--- src/rtl/mmp_i2s_tx.sv ---
// I2S transmitter: latches one mono sample per frame, applies mute and
// power-of-two attenuation, and sends it on both channels of a 64-slot frame.
module mmp_i2s_tx #(
    parameter int BCK_HALF = 4
) (
    input  logic               i_CLK,
    input  logic               i_RST_n,
    input  logic signed [15:0] i_DATA,
    input  logic        [3:0]  i_ATT,
    input  logic               i_MUTE,
    output logic               o_BCK,
    output logic               o_LRCK,
    output logic               o_SDATA,
    output logic               o_FRAME
);

    localparam int PW = $clog2(BCK_HALF);
    localparam logic [PW-1:0] PRE_LAST = PW'(BCK_HALF - 1);

    logic [PW-1:0]      presc;
    logic               bck_q;
    logic [5:0]         slot;
    logic signed [15:0] hold;
    logic               lrck_q;
    logic               sdata_q;
    logic               frame_q;

    logic               tick;
    logic [5:0]         slot_next;
    logic signed [15:0] sample;
    logic               slot_bit;

    // Slot data is chosen from the slot being entered, so the MSB lands one BCK after LRCK moves.
    always_comb begin
        tick      = (presc == PRE_LAST);
        slot_next = slot + 6'd1;
        sample    = i_MUTE ? 16'sd0 : (i_DATA >>> i_ATT);
        slot_bit  = 1'b0;
        if (slot_next >= 6'd1 && slot_next <= 6'd16) begin
            slot_bit = hold[4'(6'd16 - slot_next)];
        end else if (slot_next >= 6'd33 && slot_next <= 6'd48) begin
            slot_bit = hold[4'(6'd48 - slot_next)];
        end
    end

    always_ff @(posedge i_CLK or negedge i_RST_n) begin
        if (!i_RST_n) begin
            presc   <= '0;
            bck_q   <= 1'b0;
            slot    <= 6'd63;
            hold    <= '0;
            lrck_q  <= 1'b0;
            sdata_q <= 1'b0;
            frame_q <= 1'b0;
        end else begin
            frame_q <= 1'b0;
            if (tick) begin
                presc <= '0;
                bck_q <= ~bck_q;
                // Everything except BCK itself only moves on the falling toggle.
                if (bck_q) begin
                    slot    <= slot_next;
                    lrck_q  <= slot_next[5];
                    sdata_q <= slot_bit;
                    if (slot == 6'd63) begin
                        hold    <= sample;
                        frame_q <= 1'b1;
                    end
                end
            end else begin
                presc <= presc + PW'(1);
            end
        end
    end

    assign o_BCK   = bck_q;
    assign o_LRCK  = lrck_q;
    assign o_SDATA = sdata_q;
    assign o_FRAME = frame_q;

endmodule

--- config.mk ---
export PLATFORM = ihp-sg13g2
export DESIGN_NAME = mmp_i2s_tx
export DESIGN_NICKNAME = d
export VERILOG_FILES = /design/src/rtl/mmp_i2s_tx.sv
export SDC_FILE = /design/constraint.sdc
export NUM_CORES = 1
export LEC_CHECK = 0
export BUFFER_PORTS_ARGS = -buffer_cell sg13g2_buf_2
export CAP_MARGIN = 20
export CORE_ASPECT_RATIO = 1.75
export CORE_MARGIN = 20
export CORE_UTILIZATION = 53
export DETAILED_ROUTE_END_ITERATION = 10
export HOLD_SLACK_MARGIN = 0.03
export PLACE_DENSITY = 0.77
export SYNTH_ARGS = -nofsm -noshare
export SYNTH_HDL_FRONTEND = slang
export SYNTH_SLANG_ARGS = --single-unit
--- constraint.sdc ---
create_clock -name i_CLK -period 1 [get_ports i_CLK]
set_input_delay 0.2 -clock i_CLK [delete_from_list [all_inputs] [get_ports i_CLK]]
set_output_delay 0.2 -clock i_CLK [all_outputs]
set_load 0.1 [all_outputs]
* Word level (Yosys, flattened, before mapping)
Index checks and enable logic that the tools add are counted.
** Storage, ports and cells
- Register bits :: 28
- Output and inout bits :: 4
- Logic and storage cells :: 36
** Operators by class
- Add/subtract/negate cells :: 4
- $lt $le $gt $ge :: 6
- Equality and inequality tests :: 2
- Shifts and indexed selects :: 1
- Multiplexer cells :: 11
- Bitwise logic cells :: 1
- Reductions and logical operators :: 4
** Operators with widths (number)
- 16-bit two-way mux :: 1
- 16-bit by 4-bit >>> shifter with 16-bit output :: 1
- 4-bit by 5-bit less-than comparator with 1-bit output, second input constant :: 2
- 1-bit binary-select mux with 4-bit select :: 2
- 1-bit by 4-bit subtractor with 4-bit output, first input constant :: 2
- 1-bit two-way mux :: 7
- 6-bit by 1-bit adder with 6-bit output, second input constant :: 1
- 6-bit equality test, second input constant :: 1
- 6-bit by 1-bit >= comparator with 1-bit output, second input constant :: 1
- 6-bit >= comparator, second input constant :: 1
- 6-bit by 5-bit less-or-equal comparator with 1-bit output, second input constant :: 1
- 6-bit less-or-equal comparator, second input constant :: 1
- 3-bit AND reduction :: 1
- 2-bit by 1-bit adder with 2-bit output, second input constant :: 1
- 2-bit equality test, second input constant :: 1
- 1-bit logical AND :: 2
- 2-bit two-way mux :: 1
- 2-bit AND reduction :: 1
- 1-bit NOT :: 1

* Depth between registers and ports, before layout
Gate-level depths: netlist (run 1).
- Depth after elaboration :: 6
- Depth in mapped cells :: 7
- Mapped depth without buffers :: 5

* Worst setup path before layout (run 1)
Ideal clock, no wire load.
- Kind :: register -> register
- From :: reg bck_q, in the netlist o_BCK
- To :: reg slot[4]
- Library setup time :: 123 ps
- Arrival :: 1246 ps
- Required time :: 877 ps
- Slack :: -369 ps
- Cell stages (with the launch flop) :: 7
- Buffers on the path :: 1
- Clock period less this slack :: 1369 ps
- Cells stage by stage :: dfrbpq_1 nand3_1 buf_2 nor3_1 nor2b_1 nand2b_1 xnor2_1
** On the way
- Word-level cells in the longest chain between the ends :: 1
** Ends and longest elaborated chain
- start, declared :: RTL line 21 : logic bck_q;
- start signal, assigned :: RTL line 59 : bck_q <= ~bck_q;
- 2-bit AND reduction (no source line)
- end signal, assigned :: RTL line 62 : slot <= slot_next;
- end, declared :: RTL line 22 : logic [5:0] slot;
Every way passes these cells.
A chain may end at the register's enable or synchronous reset.

* Worst setup path in the final report (run 1)
- From :: reg slot[3]
- To :: reg hold[5]
** On the way
- Word-level cells in the longest chain between the ends :: 2
** Ends and longest elaborated chain
- 6-bit equality test :: RTL line 65 : if (slot == 6'd63) begin
- 3-bit AND reduction (no source line)
- end signal, assigned :: RTL line 66 : hold <= sample;
- end, declared :: RTL line 23 : logic signed [15:0] hold;
Every way passes these cells.

==> qor.csv, run 1 <==
metric,value,unit
core_region_area,6655,um2
power_switching,416.2,uW
nWellTaps,0,
fanout_violations,0,
viasPerCell,6.505,
wirelength,7212,um
leakagePower,163.1,nW
finalClockSkew,0.003293,ns
netlist-cell-type-count,27,
crit_path_max_fanout,4,
drtAntennaViolNets,0,
antennaDiodeCount,0,
drc,0,
reg2reg_slack,-0.13,ns
die_h,150.5,um
cts_buffers,5,
synth_area_leaders,"dfrbpq_1 37%, mux4_1 16%, mux2_1 13%",
timing.slew.headroom,0.8769,
internal-power,1.971,mW
worst_ep_required_time,1.06,ns
nets,303,
fin_ws,-0.1265,ns
synth_top_area_cell,dfrbpq_1,
hpwl,5962,um
p_comb_frac,0.167,
period_needed,1.127,ns
status,"complete, but fails checks",
ir_drop,2.806,mV
htreeDepth,2,
cts_root_buffer,buf_4,
overflow,0,
p_per_area,530.6,nW/um2
holdWs,0.2376,ns
hold_class,in2async,
gp_congestion,0.5413,
clockBufferDepth,2,
first_global_vias,1696,
wl_per_cell,25.67,um
tritoncts,done,
hold_viol,0,
placed_area,4257,um2
die_x,103.2,um
p_seq_frac,0.654,
fin_crit_sh,1.127,
clock-sinks,28,
criticalPathCategory,reg2reg,
setup_violations,18,
clkPwrFrac,0.180,
syn-cell-area,3700,um2
path_clk_slew,0.05,ns
area_delta_synth_final,21.63,%
metal4_length,607,um
rsz0062_at_grt,yes,
wl_metal2,4305,um
synth_top_area_share,0.3708,
cap_viol_max_count,0,
antenna_found_initial,0,
postLayoutCellArea,4500,um2
worstSetupStartpointType,flop,
violations,negative setup slack,
drt_first_pass_iters,4,
grt_start_max_net_pins,9,
vias,1828,
first_iter_violations,189,
ys_seq_area_frac,0.3708,
preCtsSetupSlack,-0.1534,ns
cp-end-kind,flop,
clk_latency,0.19,ns
yosysWarnings,1,
synth_nets,224,
syn_avg_cell_area,18.41,um2
start_util,0.5559,
row_count,28,
ios,27,
grt_pass1_wl,11170,um
finalMaxSlewViolations,0,
tightest_slew,0.3085,ns
die_area,15530,um2
wl_metal3,2299,um
ys_seq_elements,28,
grt_usage,0.06603,
swShare,0.1743,
clock.fmax,887.7,MHz
critPathArrivalTime,1.19,ns
syn_inst,201,
io_buffers,26,
drive_gt1_frac,0.2420,
## critical path: stages (launching register included)
cell	delay, ns
dfrbpq_1	0.18
or4_1	0.22
or4_1	0.28
nor2_2	0.15
o21ai_1	0.08
o21ai_1	0.09
## power groups by stage
stage	clock (mW)	combinational (mW)	sequential, mW
2_1_floorplan	0	0.245	1.58
3_3_place_gp	0	0.381	1.58
3_5_place_dp	0	0.392	1.58
4_1_cts	0.441	0.393	1.56
5_1_grt	0.479	0.428	1.56
6_report	0.429	0.398	1.56
## path summary, 6_finish.rpt
check                      startpoint       end  cells past startpoint
max                           slot[3]   hold[5]                      5
min                           i_RST_n  hold[12]                      1
max reg2reg                   slot[3]   hold[5]                      5
min reg2reg                   hold[3]   hold[3]                      2
max in group asynchronous     i_RST_n   slot[4]                      2
min in group i_CLK             i_MUTE  hold[15]                      3
## cell type report
| type | instances | area [um2] |
|---|---|---|
| Clock buffer | 8 | 94.35 |
| Timing Repair Buffer | 87 | 832.8 |
| Multi-Input combinational cell | 149 | 2150 |
| Sequential cell | 28 | 1374 |
| Inverter | 9 | 48.99 |
| Fill cell | 332 | 2156 |
## synthesized netlist by cell type
library cell and n:
dfrbpq_1 28, mux2_1 27, o21ai_1 20, nand2_1 17, mux4_1 16, nor2_1 16
nor3_1 13, inv_1 9, nor2b_1 8, buf_2 6, nand2b_1 6, a22oi_1 4
buf_4 4, xnor2_1 4, a21oi_1 3, buf_1 3, xor2_1 3, a221oi_1 2
buf_8 2, nand3_1 2, or4_1 2, a21o_1 1, and2_1 1, and4_1 1
nand2b_2 1, nor4_1 1, nor4_2 1
## registers in the layout, indices dropped and copies added, names as in the netlist
| signal | flops |
|---|---|
| hold | 16 |
| slot | 6 |
| presc | 2 |
| o_BCK | 1 |
| o_FRAME | 1 |
| o_LRCK | 1 |
| o_SDATA | 1 |
## layer usage
| metal | track usage | share of wire |
|---|---|---|
| Metal2 | 0.2127 | 0.60 |
| Metal3 | 0.07219 | 0.32 |
| Metal4 | 0.001626 | 0.084 |
| Metal5 | 0 | 0 |
## through the flow
stage	setup TNS, ns	power [mW]	std cells	util
after floorplan	-1.466	1.828	201	-
after global placement	-1.372	1.958	265	0.6396
after detailed placement	-1.747	1.971	265	0.6396
after CTS	-1.315	2.394	275	0.6625
after global routing	-2.634	2.469	281	0.6761
final	-1.584	2.388	281	0.6761
## placed cells by master (no fill, tap or decap), types with 5 or more instances in the layout
master	instances
buf_2	42
buf_1	40
mux2_1	27
dfrbpq_1	27
o21ai_1	20
nand2_1	17
mux4_1	16
nor2_1	14
inv_1	9
nor3_1	9
buf_4	8
nor2b_1	5
nand2b_1	5
## cells by family (layout without fill, tap and decap cells)
logic type             count (synthesis)  in the layout  share of synthesized area
AND/OR/NAND/NOR                       69             69                     0.1628
multiplexers                          43             43                     0.2972
AO/OA/AOI/OAI                         30             30                    0.07941
flip-flops                            28             28                     0.3708
buffers and inverters                 24            104                    0.06229
XOR/XNOR                               7              7                    0.02747
## repair_timing
item | 4_1_cts | 5_1_grt
hold buffers | 0 | 0
gates resized for setup | 8 | 8
pin swaps | 7 | 5
setup buffers | 2 | 7
setup endpoints to repair | 18 | 21
(Power assumes the default switching activity.)
==> run 2: changes to the inputs <==
Settings changed: CORE_ASPECT_RATIO 1.75 to unset, CORE_UTILIZATION 53 to 60, PLACE_DENSITY 0.77 to 0.83.
Clock period 1 ns to 1.3 ns, I/O delays scaled along.
==> run 2 against run 1 <==
Net effect: the run now ends clean; setup slack improved by 0.23 ns; design area fell by 8.4%; routed wire length fell by 12%; global-route usage fell by 0.051 points; combinational power fell by 27%; critical path depth rose by 1; sequential power fell by 23%.
==> qor.csv, run 2 (synthesis results as in run 1) <==
metric,value,unit,change
final_cell_mix,"30 x buf_2, 27 x mux2_1, 27 x dfrbpq_1",,
tightest_slew,0.2176,ns,-0.09097 ns
criticalPathCategory,reg2reg,,
rsz0062_at_grt,no,,
worstSetupStartpointType,flop,,
top_regs,"hold x16, slot x6, presc x2",,
drive_gt1_frac,0.1734,,-0.06861
core_region_area,5915,um2,-11%
nets,270,,-11%
die_area,14050,um2,-9.5%
placed_area,4021,um2,-5.5%
die_x,118.5,um,+15%
cts_root_buffer,buf_4,,
fin_crit_sh,0.9241,,-0.2025
critPathArrivalTime,1.29,ns,+0.10 ns
first_iter_violations,51,,-73%
ios,27,,unchanged
clockBufferDepth,2,,unchanged
finalClockSkew,0.01062,ns,+0.007329 ns
period_needed,1.201,ns,+0.07476 ns
utilization,0.6966,,+0.02051
cp-end-kind,flop,,
hold_class,in2async,,
leakagePower,136.6,nW,-16%
largest_reg_flops,16,,unchanged
viasPerCell,6.702,,+3.0%
cts_buffers,5,,unchanged
antennaDiodeCount,0,,unchanged
grt_start_max_net_pins,9,,unchanged
start_util,0.6255,,+0.06957
p_per_area,445.2,nW/um2,-16%
wirelength,6373,um,-12%
postCtsSetupRepairBufs,0,,-2
vias,1662,,-9.1%
worstPathCellList,or4_1 -> or4_1 -> buf_1 -> buf_1 -> a22oi_1 -> inv_1,,
multi_input_area,2101,um2,-2.3%
hpwl,5222,um,-12%
postLayoutCellArea,4121,um2,-8.4%
drt_first_pass_iters,4,,unchanged
cts_hold_buf,0,,unchanged
critPathMaxStageDelay,0.26,ns,-0.02 ns
drc,0,,unchanged
wl_per_cell,25.70,um,+0.13%
final_common_cell,buf_2,,
seq_area,1374,um2,unchanged
antenna_found_initial,0,,unchanged
finalMaxSlewViolations,0,,unchanged
tritoncts,done,,
clk_latency,0.20,ns,about the same
nWellTaps,0,,unchanged
holdWs,0.2817,ns,+0.04413 ns
setup_violations,0,,-18
io_buffers,26,,unchanged
drtAntennaViolNets,0,,unchanged
cp_slowest_cell,or4_1,,
crit_family,simple AND/OR/NAND/NOR gates,,
first_global_vias,1691,,-0.29%
path_buf_inv,3,,+3
worst_ep_required_time,1.39,ns,+0.33 ns
gp_congestion,0.5670,,+4.7%
fin_setup_tns,0,ns,+1.584 ns
cap_viol_max_count,0,,unchanged
regMostFlops,hold,,
row_count,20,,-29%
hold_viol,0,,unchanged
crit_path_max_fanout,5,,+1
area_delta_synth_final,11.38,%,
htreeDepth,2,,unchanged
grt_usage,0.06552,,-0.0005073
timing.slew.headroom,0.9132,,+0.03628
ir_drop,2.574,mV,-8.3%
clock.fmax,832.4,MHz,-6.2%
final.fill_count,285,,-14%
clock-sinks,28,,unchanged
status,"finished, final reports clean",,
fanout_violations,0,,unchanged
grt_pass1_wl,10380,um,-7.2%
overflow,0,,unchanged
die_h,118.5,um,-21%
path_clk_slew,0.05,ns,about the same
## run 2: changes by cell type in the layout (fill, tap and decap cells not counted), sizes merged
cell | previous run | this run
buf | 95 | 62
## run 2: worst paths after layout
path	start	to	slack (ns)	cells past startpoint
max reg2reg	slot[0]	hold[13]	0.1	6
max	slot[0]	hold[13]	0.1	6
min	i_RST_n	slot[3]	0.28	1
min in group i_CLK	hold[9]	hold[9]	0.29	2
min reg2reg	hold[9]	hold[9]	0.29	2
max in group asynchronous	i_RST_n	hold[13]	0.74	2
## run 2: layout make-up
type	instances	area share
clock buffers	8	0.02290
flip-flops and latches	28	0.3333
repair buffers	54	0.1220
multi-input cells	149	0.5099
inverters	9	0.01189
## run 2: metal layers
metal,up-vias,wire length (um),track usage
Metal1,857,-,-
Metal4,0,175,0
Metal3,30,2790,0.1021
Metal2,775,3407,0.1685
Metal5,-,0,0
## run 2: worst reg2reg max path, stage delays in order, from the launching register on
cell	delay [ns]
dfrbpq_1	0.19
or4_1	0.26
or4_1	0.26
buf_1	0.13
buf_1	0.11
a22oi_1	0.10
inv_1	0.04
## run 2: where the power goes
part / internal, mW / total [mW] / switching, mW
combinational: 0.154 / 0.289 / 0.135
clock: 0.168 / 0.346 / 0.178
sequential: 1.18 / 1.20 / 0.0147
## run 2: what timing repair did
action | in CTS | in global routing
gates resized for setup | 0 | 2
hold endpoints to repair | 0 | 0
setup endpoints to repair | 0 | 5
## run 2: stage by stage
| step | worst slack [ns] | std cells | total power [mW] |
|---|---|---|---|
| 2_1_floorplan | 0.1054 | 201 | 1.404 |
| 3_3_place_gp | 0.1302 | 240 | 1.493 |
| 3_5_place_dp | 0.09936 | 240 | 1.501 |
| 4_1_cts | 0.09264 | 248 | 1.847 |
| 5_1_grt | 0.02436 | 248 | 1.903 |
| 6_report | 0.09870 | 248 | 1.834 |
